`src/rtl/prog_load_pkg.sv`:
```
// prog_load_pkg: FSM state encoding and default framing bytes; CSUM state exists only with PROG_LOAD_CSUM_EN
package prog_load_pkg;
    localparam logic [7:0] START_BYTE_DEF = 8'hFE;
    localparam logic [7:0] END_BYTE_DEF   = 8'hFF;
    localparam logic [7:0] ESC_BYTE_DEF   = 8'hFD;
`ifdef PROG_LOAD_CSUM_EN
    typedef enum logic [2:0] {S_IDLE, S_LOAD, S_ESC, S_CSUM, S_DONE} state_t;
`else
    typedef enum logic [2:0] {S_IDLE, S_LOAD, S_ESC, S_DONE} state_t;
`endif
endpackage

```
`src/rtl/prog_load_ctrl_if.sv`:
```
// prog_load_ctrl_if: serial byte input, instruction-memory write port and load status
interface prog_load_ctrl_if #(parameter int ADDR_W = 6);
    logic              byte_valid_i;
    logic [7:0]        byte_data_i;
    logic              byte_ready_o;
    logic              imem_we_o;
    logic [ADDR_W-1:0] imem_waddr_o;
    logic [31:0]       imem_wdata_o;
    logic              cpu_hold_o;
    logic              load_done_o;
    logic              load_err_o;
    logic [ADDR_W:0]   word_count_o;
    modport master (
        output byte_valid_i, byte_data_i,
        input  byte_ready_o, imem_we_o, imem_waddr_o, imem_wdata_o,
        input  cpu_hold_o, load_done_o, load_err_o, word_count_o
    );
    modport slave (
        input  byte_valid_i, byte_data_i,
        output byte_ready_o, imem_we_o, imem_waddr_o, imem_wdata_o,
        output cpu_hold_o, load_done_o, load_err_o, word_count_o
    );
endinterface

```
`src/rtl/prog_load_packer.sv`:
```
// prog_load_packer: big-endian byte-to-word packer with zero-padded flush of partial words
module prog_load_packer (
    input  logic        clk,
    input  logic        reset,
    input  logic        clr_i,
    input  logic        push_i,
    input  logic        flush_i,
    input  logic [7:0]  din_i,
    output logic        fire_o,
    output logic        we_o,
    output logic [31:0] wdata_o
);
    logic [1:0]  lane_q, lane_d;
    logic [31:0] sr_q, sr_d, wdata_q, wdata_d, merged;
    logic        we_q;
    assign fire_o  = (push_i && lane_q == 2'd3) || (flush_i && lane_q != 2'd0);
    assign we_o    = we_q;
    assign wdata_o = wdata_q;
    // Insert the incoming byte into its lane; a fresh word starts from zero so unfilled bytes pad as 0
    always_comb begin
        merged = (lane_q == 2'd0) ? 32'd0 : sr_q;
        merged[{~lane_q, 3'b000} +: 8] = din_i;
        lane_d  = (clr_i || flush_i) ? 2'd0 : push_i ? lane_q + 2'd1 : lane_q;
        sr_d    = (clr_i || flush_i) ? 32'd0 : push_i ? merged : sr_q;
        wdata_d = fire_o ? (push_i ? merged : sr_q) : wdata_q;
    end
    // Lane/shift state and the one-cycle registered write strobe
    always_ff @(posedge clk or posedge reset) begin
        if (reset) begin
            lane_q  <= 2'd0;
            sr_q    <= 32'd0;
            we_q    <= 1'b0;
            wdata_q <= 32'd0;
        end else begin
            lane_q  <= lane_d;
            sr_q    <= sr_d;
            we_q    <= fire_o;
            wdata_q <= wdata_d;
        end
    end
endmodule

```
`src/rtl/prog_load_ctrl.sv`:
```
// prog_load_ctrl: framed serial program loader into instruction memory; PROG_LOAD_CSUM_EN adds an XOR checksum byte
module prog_load_ctrl
    import prog_load_pkg::*;
#(
    parameter int         ADDR_W     = 6,
    parameter logic [7:0] START_BYTE = START_BYTE_DEF,
    parameter logic [7:0] END_BYTE   = END_BYTE_DEF,
    parameter logic [7:0] ESC_BYTE   = ESC_BYTE_DEF
) (
    input logic             clk,
    input logic             reset,
    prog_load_ctrl_if.slave bus
);
    state_t            state_q, state_d;
    logic [ADDR_W:0]   cnt_q, cnt_d;
    logic [ADDR_W-1:0] waddr_q, waddr_d;
    logic              err_q, err_d;
    logic              ready, acc, clr, take, push, flush, fire;
    logic [7:0]        b;
`ifdef PROG_LOAD_CSUM_EN
    logic [7:0]        csum_q, csum_d;
    logic              csum_bad;
`endif
    assign b     = bus.byte_data_i;
    assign ready = state_q != S_DONE;
    assign acc   = bus.byte_valid_i && ready;
    assign push  = take && !cnt_q[ADDR_W];
    assign bus.byte_ready_o = ready;
    assign bus.cpu_hold_o   = state_q != S_IDLE;
    assign bus.load_done_o  = state_q == S_DONE && !err_q;
    assign bus.load_err_o   = err_q;
    assign bus.word_count_o = cnt_q;
    assign bus.imem_waddr_o = waddr_q;
    prog_load_packer u_packer (
        .clk     (clk),
        .reset   (reset),
        .clr_i   (clr),
        .push_i  (push),
        .flush_i (flush),
        .din_i   (b),
        .fire_o  (fire),
        .we_o    (bus.imem_we_o),
        .wdata_o (bus.imem_wdata_o)
    );
    // Framing FSM: decode each accepted byte into restart/escape/end/data requests
    always_comb begin
        state_d = state_q;
        clr     = 1'b0;
        take    = 1'b0;
        flush   = 1'b0;
`ifdef PROG_LOAD_CSUM_EN
        csum_bad = 1'b0;
`endif
        case (state_q)
            S_IDLE: if (acc && b == START_BYTE) begin
                clr     = 1'b1;
                state_d = S_LOAD;
            end
            S_LOAD: if (acc) begin
                if (b == START_BYTE) clr = 1'b1;
                else if (b == ESC_BYTE) state_d = S_ESC;
                else if (b == END_BYTE) begin
                    flush = 1'b1;
`ifdef PROG_LOAD_CSUM_EN
                    state_d = S_CSUM;
`else
                    state_d = S_DONE;
`endif
                end else take = 1'b1;
            end
            S_ESC: if (acc) begin
                take    = 1'b1;
                state_d = S_LOAD;
            end
`ifdef PROG_LOAD_CSUM_EN
            S_CSUM: if (acc) begin
                csum_bad = b != csum_q;
                state_d  = S_DONE;
            end
`endif
            S_DONE: state_d = S_IDLE;
            default: state_d = S_IDLE;
        endcase
    end
    // Word counter, write address and error tracking; data past a full memory is dropped and flagged
    always_comb begin
        cnt_d   = fire ? cnt_q + 1'b1 : cnt_q;
        waddr_d = fire ? cnt_q[ADDR_W-1:0] : waddr_q;
        err_d   = err_q || (take && cnt_q[ADDR_W]);
`ifdef PROG_LOAD_CSUM_EN
        err_d  = err_d || csum_bad;
        csum_d = clr ? 8'd0 : push ? csum_q ^ b : csum_q;
`endif
        if (clr) begin
            cnt_d   = '0;
            waddr_d = '0;
            err_d   = 1'b0;
        end
    end
    // State and status registers
    always_ff @(posedge clk or posedge reset) begin
        if (reset) begin
            state_q <= S_IDLE;
            cnt_q   <= '0;
            waddr_q <= '0;
            err_q   <= 1'b0;
`ifdef PROG_LOAD_CSUM_EN
            csum_q  <= 8'd0;
`endif
        end else begin
            state_q <= state_d;
            cnt_q   <= cnt_d;
            waddr_q <= waddr_d;
            err_q   <= err_d;
`ifdef PROG_LOAD_CSUM_EN
            csum_q  <= csum_d;
`endif
        end
    end
endmodule

```
`src/flat_wrapper.sv`:
```
// flat-port wrapper written by rule: the top's interface ports become plain ports
module prog_load_ctrl_flat import prog_load_pkg::*;
#(
    parameter int         ADDR_W     = 6,
    parameter logic [7:0] START_BYTE = START_BYTE_DEF,
    parameter logic [7:0] END_BYTE   = END_BYTE_DEF,
    parameter logic [7:0] ESC_BYTE   = ESC_BYTE_DEF
)
  (clk, reset, bus_byte_valid_i, bus_byte_data_i, bus_byte_ready_o, bus_imem_we_o, bus_imem_waddr_o, bus_imem_wdata_o, bus_cpu_hold_o, bus_load_done_o, bus_load_err_o, bus_word_count_o);
  prog_load_ctrl_if #(.ADDR_W(ADDR_W)) bus_i ();
  input logic clk;
  input logic reset;
  input wire logic [$bits(bus_i.byte_valid_i)-1:0] bus_byte_valid_i;
  input wire logic [$bits(bus_i.byte_data_i)-1:0] bus_byte_data_i;
  output wire logic [$bits(bus_i.byte_ready_o)-1:0] bus_byte_ready_o;
  output wire logic [$bits(bus_i.imem_we_o)-1:0] bus_imem_we_o;
  output wire logic [$bits(bus_i.imem_waddr_o)-1:0] bus_imem_waddr_o;
  output wire logic [$bits(bus_i.imem_wdata_o)-1:0] bus_imem_wdata_o;
  output wire logic [$bits(bus_i.cpu_hold_o)-1:0] bus_cpu_hold_o;
  output wire logic [$bits(bus_i.load_done_o)-1:0] bus_load_done_o;
  output wire logic [$bits(bus_i.load_err_o)-1:0] bus_load_err_o;
  output wire logic [$bits(bus_i.word_count_o)-1:0] bus_word_count_o;
  assign bus_i.byte_valid_i = bus_byte_valid_i;
  assign bus_i.byte_data_i = bus_byte_data_i;
  assign bus_byte_ready_o = bus_i.byte_ready_o;
  assign bus_imem_we_o = bus_i.imem_we_o;
  assign bus_imem_waddr_o = bus_i.imem_waddr_o;
  assign bus_imem_wdata_o = bus_i.imem_wdata_o;
  assign bus_cpu_hold_o = bus_i.cpu_hold_o;
  assign bus_load_done_o = bus_i.load_done_o;
  assign bus_load_err_o = bus_i.load_err_o;
  assign bus_word_count_o = bus_i.word_count_o;
  prog_load_ctrl #(.ADDR_W(ADDR_W), .START_BYTE(START_BYTE), .END_BYTE(END_BYTE), .ESC_BYTE(ESC_BYTE)) u_core (.clk(clk), .reset(reset), .bus(bus_i));
endmodule
```
`config.mk`:
```
export PLATFORM = ihp-sg13g2
export DESIGN_NAME = prog_load_ctrl_flat
export DESIGN_NICKNAME = d
export VERILOG_FILES = /design/src/rtl/prog_load_pkg.sv /design/src/rtl/prog_load_ctrl_if.sv /design/src/rtl/prog_load_packer.sv /design/src/rtl/prog_load_ctrl.sv /design/src/flat_wrapper.sv
export SDC_FILE = /design/constraint.sdc
export NUM_CORES = 1
export LEC_CHECK = 0
export BUFFER_PORTS_ARGS = -buffer_cell sg13g2_buf_2
export CAP_MARGIN = 20
export CORE_MARGIN = 35
export CORE_UTILIZATION = 45
export CTS_BUF_LIST = sg13g2_buf_4
export DETAILED_ROUTE_END_ITERATION = 16
export PLACE_DENSITY_LB_ADDON = 0.1
export SYNTH_ARGS = -nofsm -noshare
export SYNTH_HDL_FRONTEND = slang
export SYNTH_HIERARCHICAL = 1
export SYNTH_SLANG_ARGS = --single-unit
```
`constraint.sdc`:
```
create_clock -name clk -period 1.84 [get_ports clk]
set_input_delay 0.276 -clock clk [delete_from_list [all_inputs] [get_ports clk]]
set_output_delay 0.276 -clock clk [all_outputs]
set_load 0.01 [all_outputs]
```
==> results of run 1 <==
[power breakdown]
| part | switching [mW] | internal [mW] | total, mW |
|---|---|---|---|
| Clock | 0.420 | 0.358 | 0.778 |
| Sequential | 0.0272 | 2.47 | 2.50 |
| Combinational | 0.144 | 0.105 | 0.249 |
| Total | 0.591 | 2.93 | 3.52 |
[critical path: cells and delay by family, from the launching register on]
kind,cells,cell delay [ns]
AND/OR/NAND/NOR,3,0.74
multiplexers,2,0.39
flip-flops,1,0.23
AO/OA/AOI/OAI,1,0.10
[flip-flops by register name, indices dropped and copies added (netlist names)]
name,flops
u_core/bus.imem_waddr_o,6
u_core/bus.load_err_o,1
u_core/bus.word_count_o,7
u_core/state_q,2
u_core/u_packer/lane_q,2
u_core/u_packer/sr_q,32
u_core/u_packer/wdata_o,32
u_core/u_packer/we_o,1
[cell families after synthesis]
kind of cell              after synthesis
AOI/OAI and AO/OA                      71
xor gates and xnor gates                8
buffers and inverters                  39
DFF                                    83
muxes                                  40
and+or+nand+nor                       125
[final cells by class]
| cell class | instances | area [µm²] |
|---|---|---|
| fill | 870 | 7160 |
| sequential | 83 | 4070 |
| multi-input combinational | 244 | 2730 |
| timing repair buffer | 110 | 967 |
| clock buffer | 17 | 247 |
| inverter | 15 | 94.3 |
| clock inverter | 13 | 70.8 |
[worst max-delay path by stage]
stage,from,to,slack [ns],depth (start not counted)
global placement,bus_byte_data_i[7],u_core/bus.word_count_o[6],0.09,11
CTS,u_core/state_q[1],u_core/u_packer/wdata_o[18],0.24,6
global route,u_core/state_q[1],u_core/bus.word_count_o[6],0.09,10
floorplan,bus_byte_data_i[2],u_core/bus.word_count_o[6],0.06,13
finish,u_core/state_q[1],u_core/u_packer/wdata_o[21],0.26,6
detailed placement,bus_byte_data_i[7],u_core/bus.word_count_o[6],0.03,11
[per-layer routing]
metal	vias to the layer above	share of wire, %	wire length, µm
Metal5	-	0	0
Metal1	1553	-	-
Metal4	0	0.93	132
Metal2	1339	52	7350
Metal3	26	47	6710
[synth_stat cells]
| master | number | area [µm²] |
|---|---|---|
| buf_1 | 4 | 29.0 |
| inv_8 | 1 | 18.1 |
| nor2_1 | 17 | 123 |
| or2_1 | 5 | 45.4 |
| nor4_2 | 1 | 21.8 |
| buf_2 | 11 | 99.8 |
| buf_8 | 4 | 94.3 |
| nand3b_1 | 16 | 203 |
| nor4_1 | 1 | 10.9 |
| nor2b_2 | 2 | 25.4 |
| nor2b_1 | 2 | 18.1 |
| dfrbpq_1 | 83 | 4070 |
| nand2b_1 | 12 | 109 |
| a21oi_1 | 28 | 254 |
| and2_1 | 45 | 408 |
| and4_2 | 1 | 16.3 |
| nand4_1 | 3 | 32.7 |
| buf_4 | 3 | 43.5 |
| mux2_1 | 40 | 726 |
| o21ai_1 | 27 | 245 |
| buf_16 | 2 | 90.7 |
| a221oi_1 | 8 | 116 |
| inv_1 | 14 | 76.2 |
| xor2_1 | 6 | 87.1 |
| xnor2_1 | 2 | 29.0 |
| nand2_1 | 7 | 50.8 |
| a22oi_1 | 8 | 86.8 |
| nor3_1 | 9 | 81.6 |
| nand3_1 | 4 | 36.3 |
[stage by stage]
step	area [µm²]	util [%]	hold slack (ns)
3_3_place_gp	7850	51.2	0.289
3_5_place_dp	7850	51.2	0.291
5_1_grt	8170	53.3	0.180
4_1_cts	8170	53.3	0.182
6_report	8170	53.3	0.201
2_1_floorplan	7240	-	0.285
==> results.txt, run 1 <==
max cap viols: 0
WP data arrival: 1.76 ns
post-synthesis mux area share: 10.0%
routed wire length: 14200 µm
post-route antenna net violation count: 0
Data required, critical path: 2.02 ns
post-synthesis cell area: 0.00724 mm²
RSZ-0062 raised after global routing: false
via density per instance: 6.05
hpwl dp: 10800 µm
WS Path Type: flop to flop
antenna violations before repair: 0
Final Max Slew Viols: 0
FF-to-FF setup slack: 0.26 ns
total global-route track usage: 4.92%
clock-pin slew on the worst setup and hold paths: 0.05 ns
CP Max Fanout: 8
num ports: 61
Min-Delay Path Depth: 3
Mapped Nets: 377
Metal3 Resource Use GR: 8.53%
Worst setup EP type: flop
Max transition margin: 82.1%
First-pass DRT Iterations: 4
Setup WS pre-CTS: 0.0287 ns
max-fanout violation count: 1
Syn Area/Cell: 19.8 µm²
register area share after synthesis: 56.1%
CTS tree: done
# H-tree levels: 4
Most Used Layer, Global Route: Metal2
final hold viol count: 0
clk buf depth: 2
Yosys cell types: 29
DR DRC count: 0
Reg2Reg Depth: 6
share of layout cells above drive strength 1: 18.9%
wire length per cell: 29.4 µm
critical-path cell list: nand2b_1 -> a21oi_1 -> and2_1 -> nor2b_1 -> mux2_1 -> mux2_1
Metal2 usage in global routing: 11.4%
DR vias: 2918
worst hold-check path type: primary input to flop
status: finished, violations left
worst skew pair latency: 0.29 ns
layout overhead on the synthesized area: 12.8%
Hold Buf Count CTS: 0
largest family of logic cells by synthesized area: simple AND/OR/NAND/NOR gates
Most Frequent Cell on Critical Path: mux2_1
worst-case hold path end point: u_core/u_packer/sr_q[31]
Setup Skew: 0.00562 ns
DIE WIDTH: 197 µm
most frequent cells in the layout: 83 x dfrbpq_1, 66 x buf_2, 45 x and2_1
Slowest cell on crit path: nor2b_1
failing checks: max-fanout violations
nets: 482
Cell Count, Final, Fillers Out: 482
Final Setup Violations: 0
Die Height: 197 µm
Worst Min Path Start: bus_byte_data_i[7]
PortBufs: 60
synthesized instance count: 366
setup TNS: 0 ns
Initial Util: 47.3%
Reg-to-Reg Start: u_core/state_q[1]
Taps Inserted: 0
commonest non-fill, non-tap cell in the layout: dfrbpq_1
DR iter-0 viols: 148
global-route wire length before repair: 21600 µm
register bit total from synthesis: 83
Resized cells post-CTS: 0
Antenna Cells: 0
post-synthesis compound-gate area fraction: 9.69%
worst-margin pin slew: 0.450 ns
overall power: 3.52 mW
CTS buffer count: 17
Warnings, synthesis: 5
GR Overflow Total: 0
DP Cell Count: 452
row cnt: 32
Placer Congestion: 0.484
final period utilization: 85.9%
Core ar.: 0.0153 mm²
Critical Path Max Stage Delay: 0.42 ns
XOR/XNOR Fraction of Synth Area: 1.60%
area of the die: 0.0388 mm²
Simple-Gate Fraction of Synth Area: 16.3%
startpoint types: flop
Max VDD drop: 0.00594 V
number of global-route vias before repair: 3170
post-route minimum period: 1.58 ns
Metal4 GRT Util: 0%
final worst slack: 0.260 ns
CTS Root Cell: buf_4
Cell Pwr Density: 431 mW/mm²
clk sinks: 83
worst r2r dst: u_core/u_packer/wdata_o[21]
leak pwr: 484 nW
largest net degree at the start of global routing: 17
fmax: 633 MHz
postcts setup bufs: 0
No activity file was read; power rests on OpenSTA's default activity.
==> run 2, diff against run 1 <==
--- a/config.mk
+++ b/config.mk
@@ -7,7 +7,7 @@
 export LEC_CHECK = 0
 export BUFFER_PORTS_ARGS = -buffer_cell sg13g2_buf_2
 export CAP_MARGIN = 20
-export CORE_MARGIN = 35
+export CORE_MARGIN = 20
 export CORE_UTILIZATION = 45
 export CTS_BUF_LIST = sg13g2_buf_4
 export DETAILED_ROUTE_END_ITERATION = 16
==> results.txt, run 2 (synthesized netlist as in run 1, its figures left out) <==
Taps Inserted: 0
wire length per cell: 27.0 µm
Reg2Reg Depth: 10
worst-margin pin slew: 0.441 ns
commonest non-fill, non-tap cell in the layout: dfrbpq_1
WP data arrival: 1.80 ns
FF-to-FF setup slack: 0.20 ns
max cap viols: 0
total global-route track usage: 6.47%
DIE WIDTH: 167 µm
PortBufs: 60
DP Cell Count: 450
DR iter-0 viols: 117
worst setup path startpoint: u_core/state_q[1]
Reg-to-Reg Start: u_core/state_q[1]
hpwl dp: 9680 µm
clk sinks: 83
nets: 480
layout overhead on the synthesized area: 11.8%
Most Used Layer, Global Route: Metal2
worst r2r dst: u_core/bus.word_count_o[6]
row cnt: 32
sequential power share: 71.0%
Placer Congestion: 0.487
clk buf depth: 2
Metal3 Resource Use GR: 11.1%
CTS Root Cell: buf_4
failing checks: max-fanout violations
worst-case hold path end point: u_core/u_packer/sr_q[31]
most frequent cells in the layout: 83 x dfrbpq_1, 63 x buf_2, 45 x and2_1, 45 x buf_1, 40 x mux2_1
Data required, critical path: 2.00 ns
Antenna Cells: 0
Switching Fraction: 16.5%
post-route antenna net violation count: 0
Power Internal: 2.93 mW
global-route wire length before repair: 20700 µm
routed wire length: 12900 µm
num ports: 61
GR Overflow Total: 0
P_sw: 0.580 mW
CTS tree: done
Final Max Slew Viols: 0
final period utilization: 88.9%
clock power share: 22.0%
postcts setup bufs: 0
Max VDD drop: 0.00543 V
post-route minimum period: 1.64 ns
RSZ-0062 raised after global routing: false
Hold Buf Count CTS: 0
Worst Min Path Start: bus_byte_data_i[7]
Die Height: 167 µm
Metal4 GRT Util: 0%
Max transition margin: 82.4%
Metal2 usage in global routing: 15.2%
WS Path Type: flop to flop
Cell Count, Final, Fillers Out: 480
final hold viol count: 0
max-fanout violation count: 1
share of layout cells above drive strength 1: 17.7%
worst skew pair latency: 0.28 ns
fmax: 611 MHz
worst hold slack: 0.210 ns
worst hold-check path type: primary input to flop
Cell Pwr Density: 433 mW/mm²
Worst setup EP type: flop
clock-pin slew on the worst setup and hold paths: 0.05 ns
CTS buffer count: 17
Setup Skew: 0.00625 ns
Gate power share: 7.0%
number of global-route vias before repair: 3136
area of the die: 0.0279 mm²
overall power: 3.51 mW
status: finished, violations left
Initial Util: 47.3%
startpoint types: flop
Min-Delay Path Depth: 3
Final Setup Violations: 0
First-pass DRT Iterations: 4
DR DRC count: 0
Resized cells post-CTS: 0
Core ar.: 0.0153 mm²
via density per instance: 6.16
DR vias: 2957
antenna violations before repair: 0
largest net degree at the start of global routing: 17
leak pwr: 494 nW
CP Max Fanout: 8
# H-tree levels: 4
-- run 2: worst max path at each step --
| stage | to | slack, ns | cells past startpoint |
|---|---|---|---|
| 2_1_floorplan | u_core/bus.word_count_o[6] | 0.06 | 13 |
| 5_1_grt | u_core/bus.word_count_o[6] | 0.03 | 10 |
| 6_report | u_core/bus.word_count_o[6] | 0.20 | 10 |
| 4_1_cts | u_core/u_packer/wdata_o[20] | 0.19 | 6 |
| 3_3_place_gp | u_core/bus.word_count_o[6] | 0.1 | 11 |
| 3_5_place_dp | u_core/bus.word_count_o[6] | -0.008 | 11 |
-- run 2: final cells by class --
class	instances	area, µm²
clock buffer	17	247
clock inverter	13	70.8
fill	851	7220
inverter	15	94.3
multi-input combinational	244	2730
sequential	83	4070
timing repair buffer	108	898
-- run 2: power groups by stage --
stage | registers (mW) | logic (mW) | clock network, mW
finish | 2.49 | 0.246 | 0.771
global route | 2.49 | 0.271 | 0.876
CTS | 2.49 | 0.249 | 0.798
detailed placement | 2.53 | 0.246 | 0
global placement | 2.53 | 0.243 | 0
floorplan | 2.52 | 0.191 | 0
-- run 2: layer usage --
layer,vias up,routed length (µm)
Metal1,1550,-
Metal2,1361,6490
Metal3,46,6200
Metal4,0,240
Metal5,-,0
-- run 2: metrics by stage --
| stage | cell area, µm² | utilization, % | setup TNS (ns) | setup slack [ns] |
|---|---|---|---|---|
| floorplan | 7240 | - | 0 | 0.0631 |
| global placement | 7780 | 50.7 | 0 | 0.0964 |
| detailed placement | 7790 | 50.8 | -0.0146 | -0.00794 |
| CTS | 8100 | 52.9 | 0 | 0.186 |
| global route | 8100 | 52.9 | 0 | 0.0304 |
| finish | 8100 | 52.9 | 0 | 0.203 |
-- run 2: critical path: stages (launching register included) --
cell	delay, ns
dfrbpq_1	0.23
nand2b_1	0.16
a21oi_1	0.10
and2_1	0.20
nand3_1	0.11
and2_1	0.16
inv_8	0.06
and2_1	0.17
nand4_1	0.15
xor2_1	0.12
nor2_1	0.05
==> run 3, diff against run 2 <==
--- a/config.mk
+++ b/config.mk
@@ -7,10 +7,13 @@
 export LEC_CHECK = 0
 export BUFFER_PORTS_ARGS = -buffer_cell sg13g2_buf_2
 export CAP_MARGIN = 20
+export CELL_PAD_IN_SITES_DETAIL_PLACEMENT = 0
+export CELL_PAD_IN_SITES_GLOBAL_PLACEMENT = 1
 export CORE_MARGIN = 20
-export CORE_UTILIZATION = 45
+export CORE_UTILIZATION = 43
 export CTS_BUF_LIST = sg13g2_buf_4
 export DETAILED_ROUTE_END_ITERATION = 16
+export GPL_TIMING_DRIVEN = 0
 export PLACE_DENSITY_LB_ADDON = 0.1
 export SYNTH_ARGS = -nofsm -noshare
 export SYNTH_HDL_FRONTEND = slang
==> results.txt, run 3 (synthesized netlist as in run 1, its figures left out) <==
Metal2 WL: 6830 µm
Antenna Cells: 0
Final Setup Violations: 0
hpwl dp: 10600 µm
Max VDD drop: 0.00682 V
# fillers: 898
failing checks: max-fanout violations
Worst setup EP type: flop
max cap viols: 0
layout overhead on the synthesized area: 19.6%
area of the die: 0.0288 mm²
Initial Util: 44.8%
routed wire length: 14300 µm
Placer Congestion: 0.487
CTS Root Cell: buf_4
Setup Skew: 0.00727 ns
total global-route track usage: 6.99%
Cell Count, Final, Fillers Out: 504
FF/Latch Area: 0.00407 mm²
wire length per cell: 28.4 µm
fmax: 576 MHz
Max transition margin: 89.9%
most frequent cells in the layout: 81 x dfrbpq_1, 71 x buf_2, 45 x buf_1
CP Max Fanout: 8
RSZ-0062 raised after global routing: true
CTS buffer count: 17
post-route minimum period: 1.74 ns
worst-margin pin slew: 0.253 ns
final hold viol count: 0
DR DRC count: 0
Cell Pwr Density: 412 mW/mm²
Final Max Slew Viols: 0
nets: 504
worst hold slack: 0.181 ns
overall power: 3.57 mW
Core ar.: 0.0162 mm²
num ports: 61
commonest non-fill, non-tap cell in the layout: dfrbpq_1
largest net degree at the start of global routing: 17
share of layout cells above drive strength 1: 23.2%
Taps Inserted: 0
final period utilization: 94.3%
post-route antenna net violation count: 0
WP data arrival: 1.90 ns
via density per instance: 6.11
DR iter-0 viols: 133
worst skew pair latency: 0.28 ns
antenna violations before repair: 0
CTS tree: done
GR Overflow Total: 0
clk buf depth: 2
max-fanout violation count: 1
Data required, critical path: 2.01 ns
status: finished, violations left
clk sinks: 83
PortBufs: 60
Routed Metal4 length: 482 µm
clock-pin slew on the worst setup and hold paths: 0.05 ns
setup TNS: 0 ns
WS Path Type: primary input to flop
DIE WIDTH: 170 µm
worst hold-check path type: primary input to flop
DP Cell Count: 461
row cnt: 33
First-pass DRT Iterations: 4
startpoint types: primary input
DR vias: 3081
number of global-route vias before repair: 3341
leak pwr: 520 nW
Multi-input gate area: 0.00275 mm²
global-route wire length before repair: 22400 µm
Die Height: 170 µm
# H-tree levels: 4
DR WL Metal3: 6970 µm
-- run 3: cell types whose count changed in the layout (fill, tap and decap cells not counted), moves of 2 or more --
cell,before,now
buf_8,0,6
dfrbpq_2,0,2
buf_16,0,5
and2_2,0,2
buf_2,63,71
dfrbpq_1,83,81
and2_1,45,43
buf_4,17,22
-- run 3: power breakdown --
group,switching (mW),internal [mW]
logic,0.162,0.130
registers,0.0203,2.47
clock network,0.428,0.359
-- run 3: cell type report --
class | count | share of cell area, %
Sequential cell | 83 | 47.0
Clock buffer | 17 | 2.85
Timing Repair Buffer | 109 | 12.3
Inverter | 15 | 1.30
Multi-Input combinational cell | 244 | 31.8
Buffer | 23 | 4.04
Clock inverter | 13 | 0.817
-- run 3: critical path, stage by stage --
cell	delay (ns)
buf_2	0.10
and2_1	0.16
nand3_1	0.14
nor4_2	0.21
o21ai_1	0.08
and2_1	0.10
buf_8	0.08
buf_16	0.08
inv_16	0.03
buf_16	0.07
buf_16	0.07
buf_16	0.06
and2_2	0.13
nand4_1	0.12
xor2_1	0.13
nor2_1	0.06
-- run 3: timing repair --
item / in CTS / in global routing
pin swaps: 5 / 5
hold endpoints to repair: 0 / 0
hold buffers: 0 / 0
setup buffers: 11 / 3
cloned: 0 / 0
setup endpoints to repair: 29 / 23
resized for setup: 14 / 16
-- run 3: through the flow --
step | utilization (%) | instance area, µm² | worst slack, ns
finish | 53.6 | 8660 | 0.105
global route | 53.6 | 8660 | -0.0142
CTS | 52.5 | 8490 | 0.00741
detailed placement | 49.8 | 8040 | -1.13
global placement | 48.2 | 7790 | -0.401
floorplan | - | 7240 | 0.0631
-- run 3: worst paths after layout --
check / start / endpoint / slack [ns] / cells past startpoint
max in group asynchronous: reset / u_core/u_packer/wdata_o[23] / 0.56 / 7
worst max-delay path: bus_byte_data_i[6] / u_core/bus.word_count_o[6] / 0.10 / 16
worst min-delay path: bus_byte_data_i[2] / u_core/u_packer/sr_q[26] / 0.18 / 3
worst max register to register: u_core/state_q[0] / u_core/bus.word_count_o[1] / 0.13 / 16
worst min register to register: u_core/bus.imem_waddr_o[2] / u_core/bus.imem_waddr_o[2] / 0.31 / 2
min in group asynchronous: reset / u_core/state_q[1] / 0.26 / 2
-- run 3: layer usage --
layer	share of wire [%]	vias to the layer above	track usage [%]
Metal5	0.34	-	0
Metal4	3.4	6	0
Metal3	49	59	12.2
Metal2	48	1419	16.2
Metal1	-	1597	-
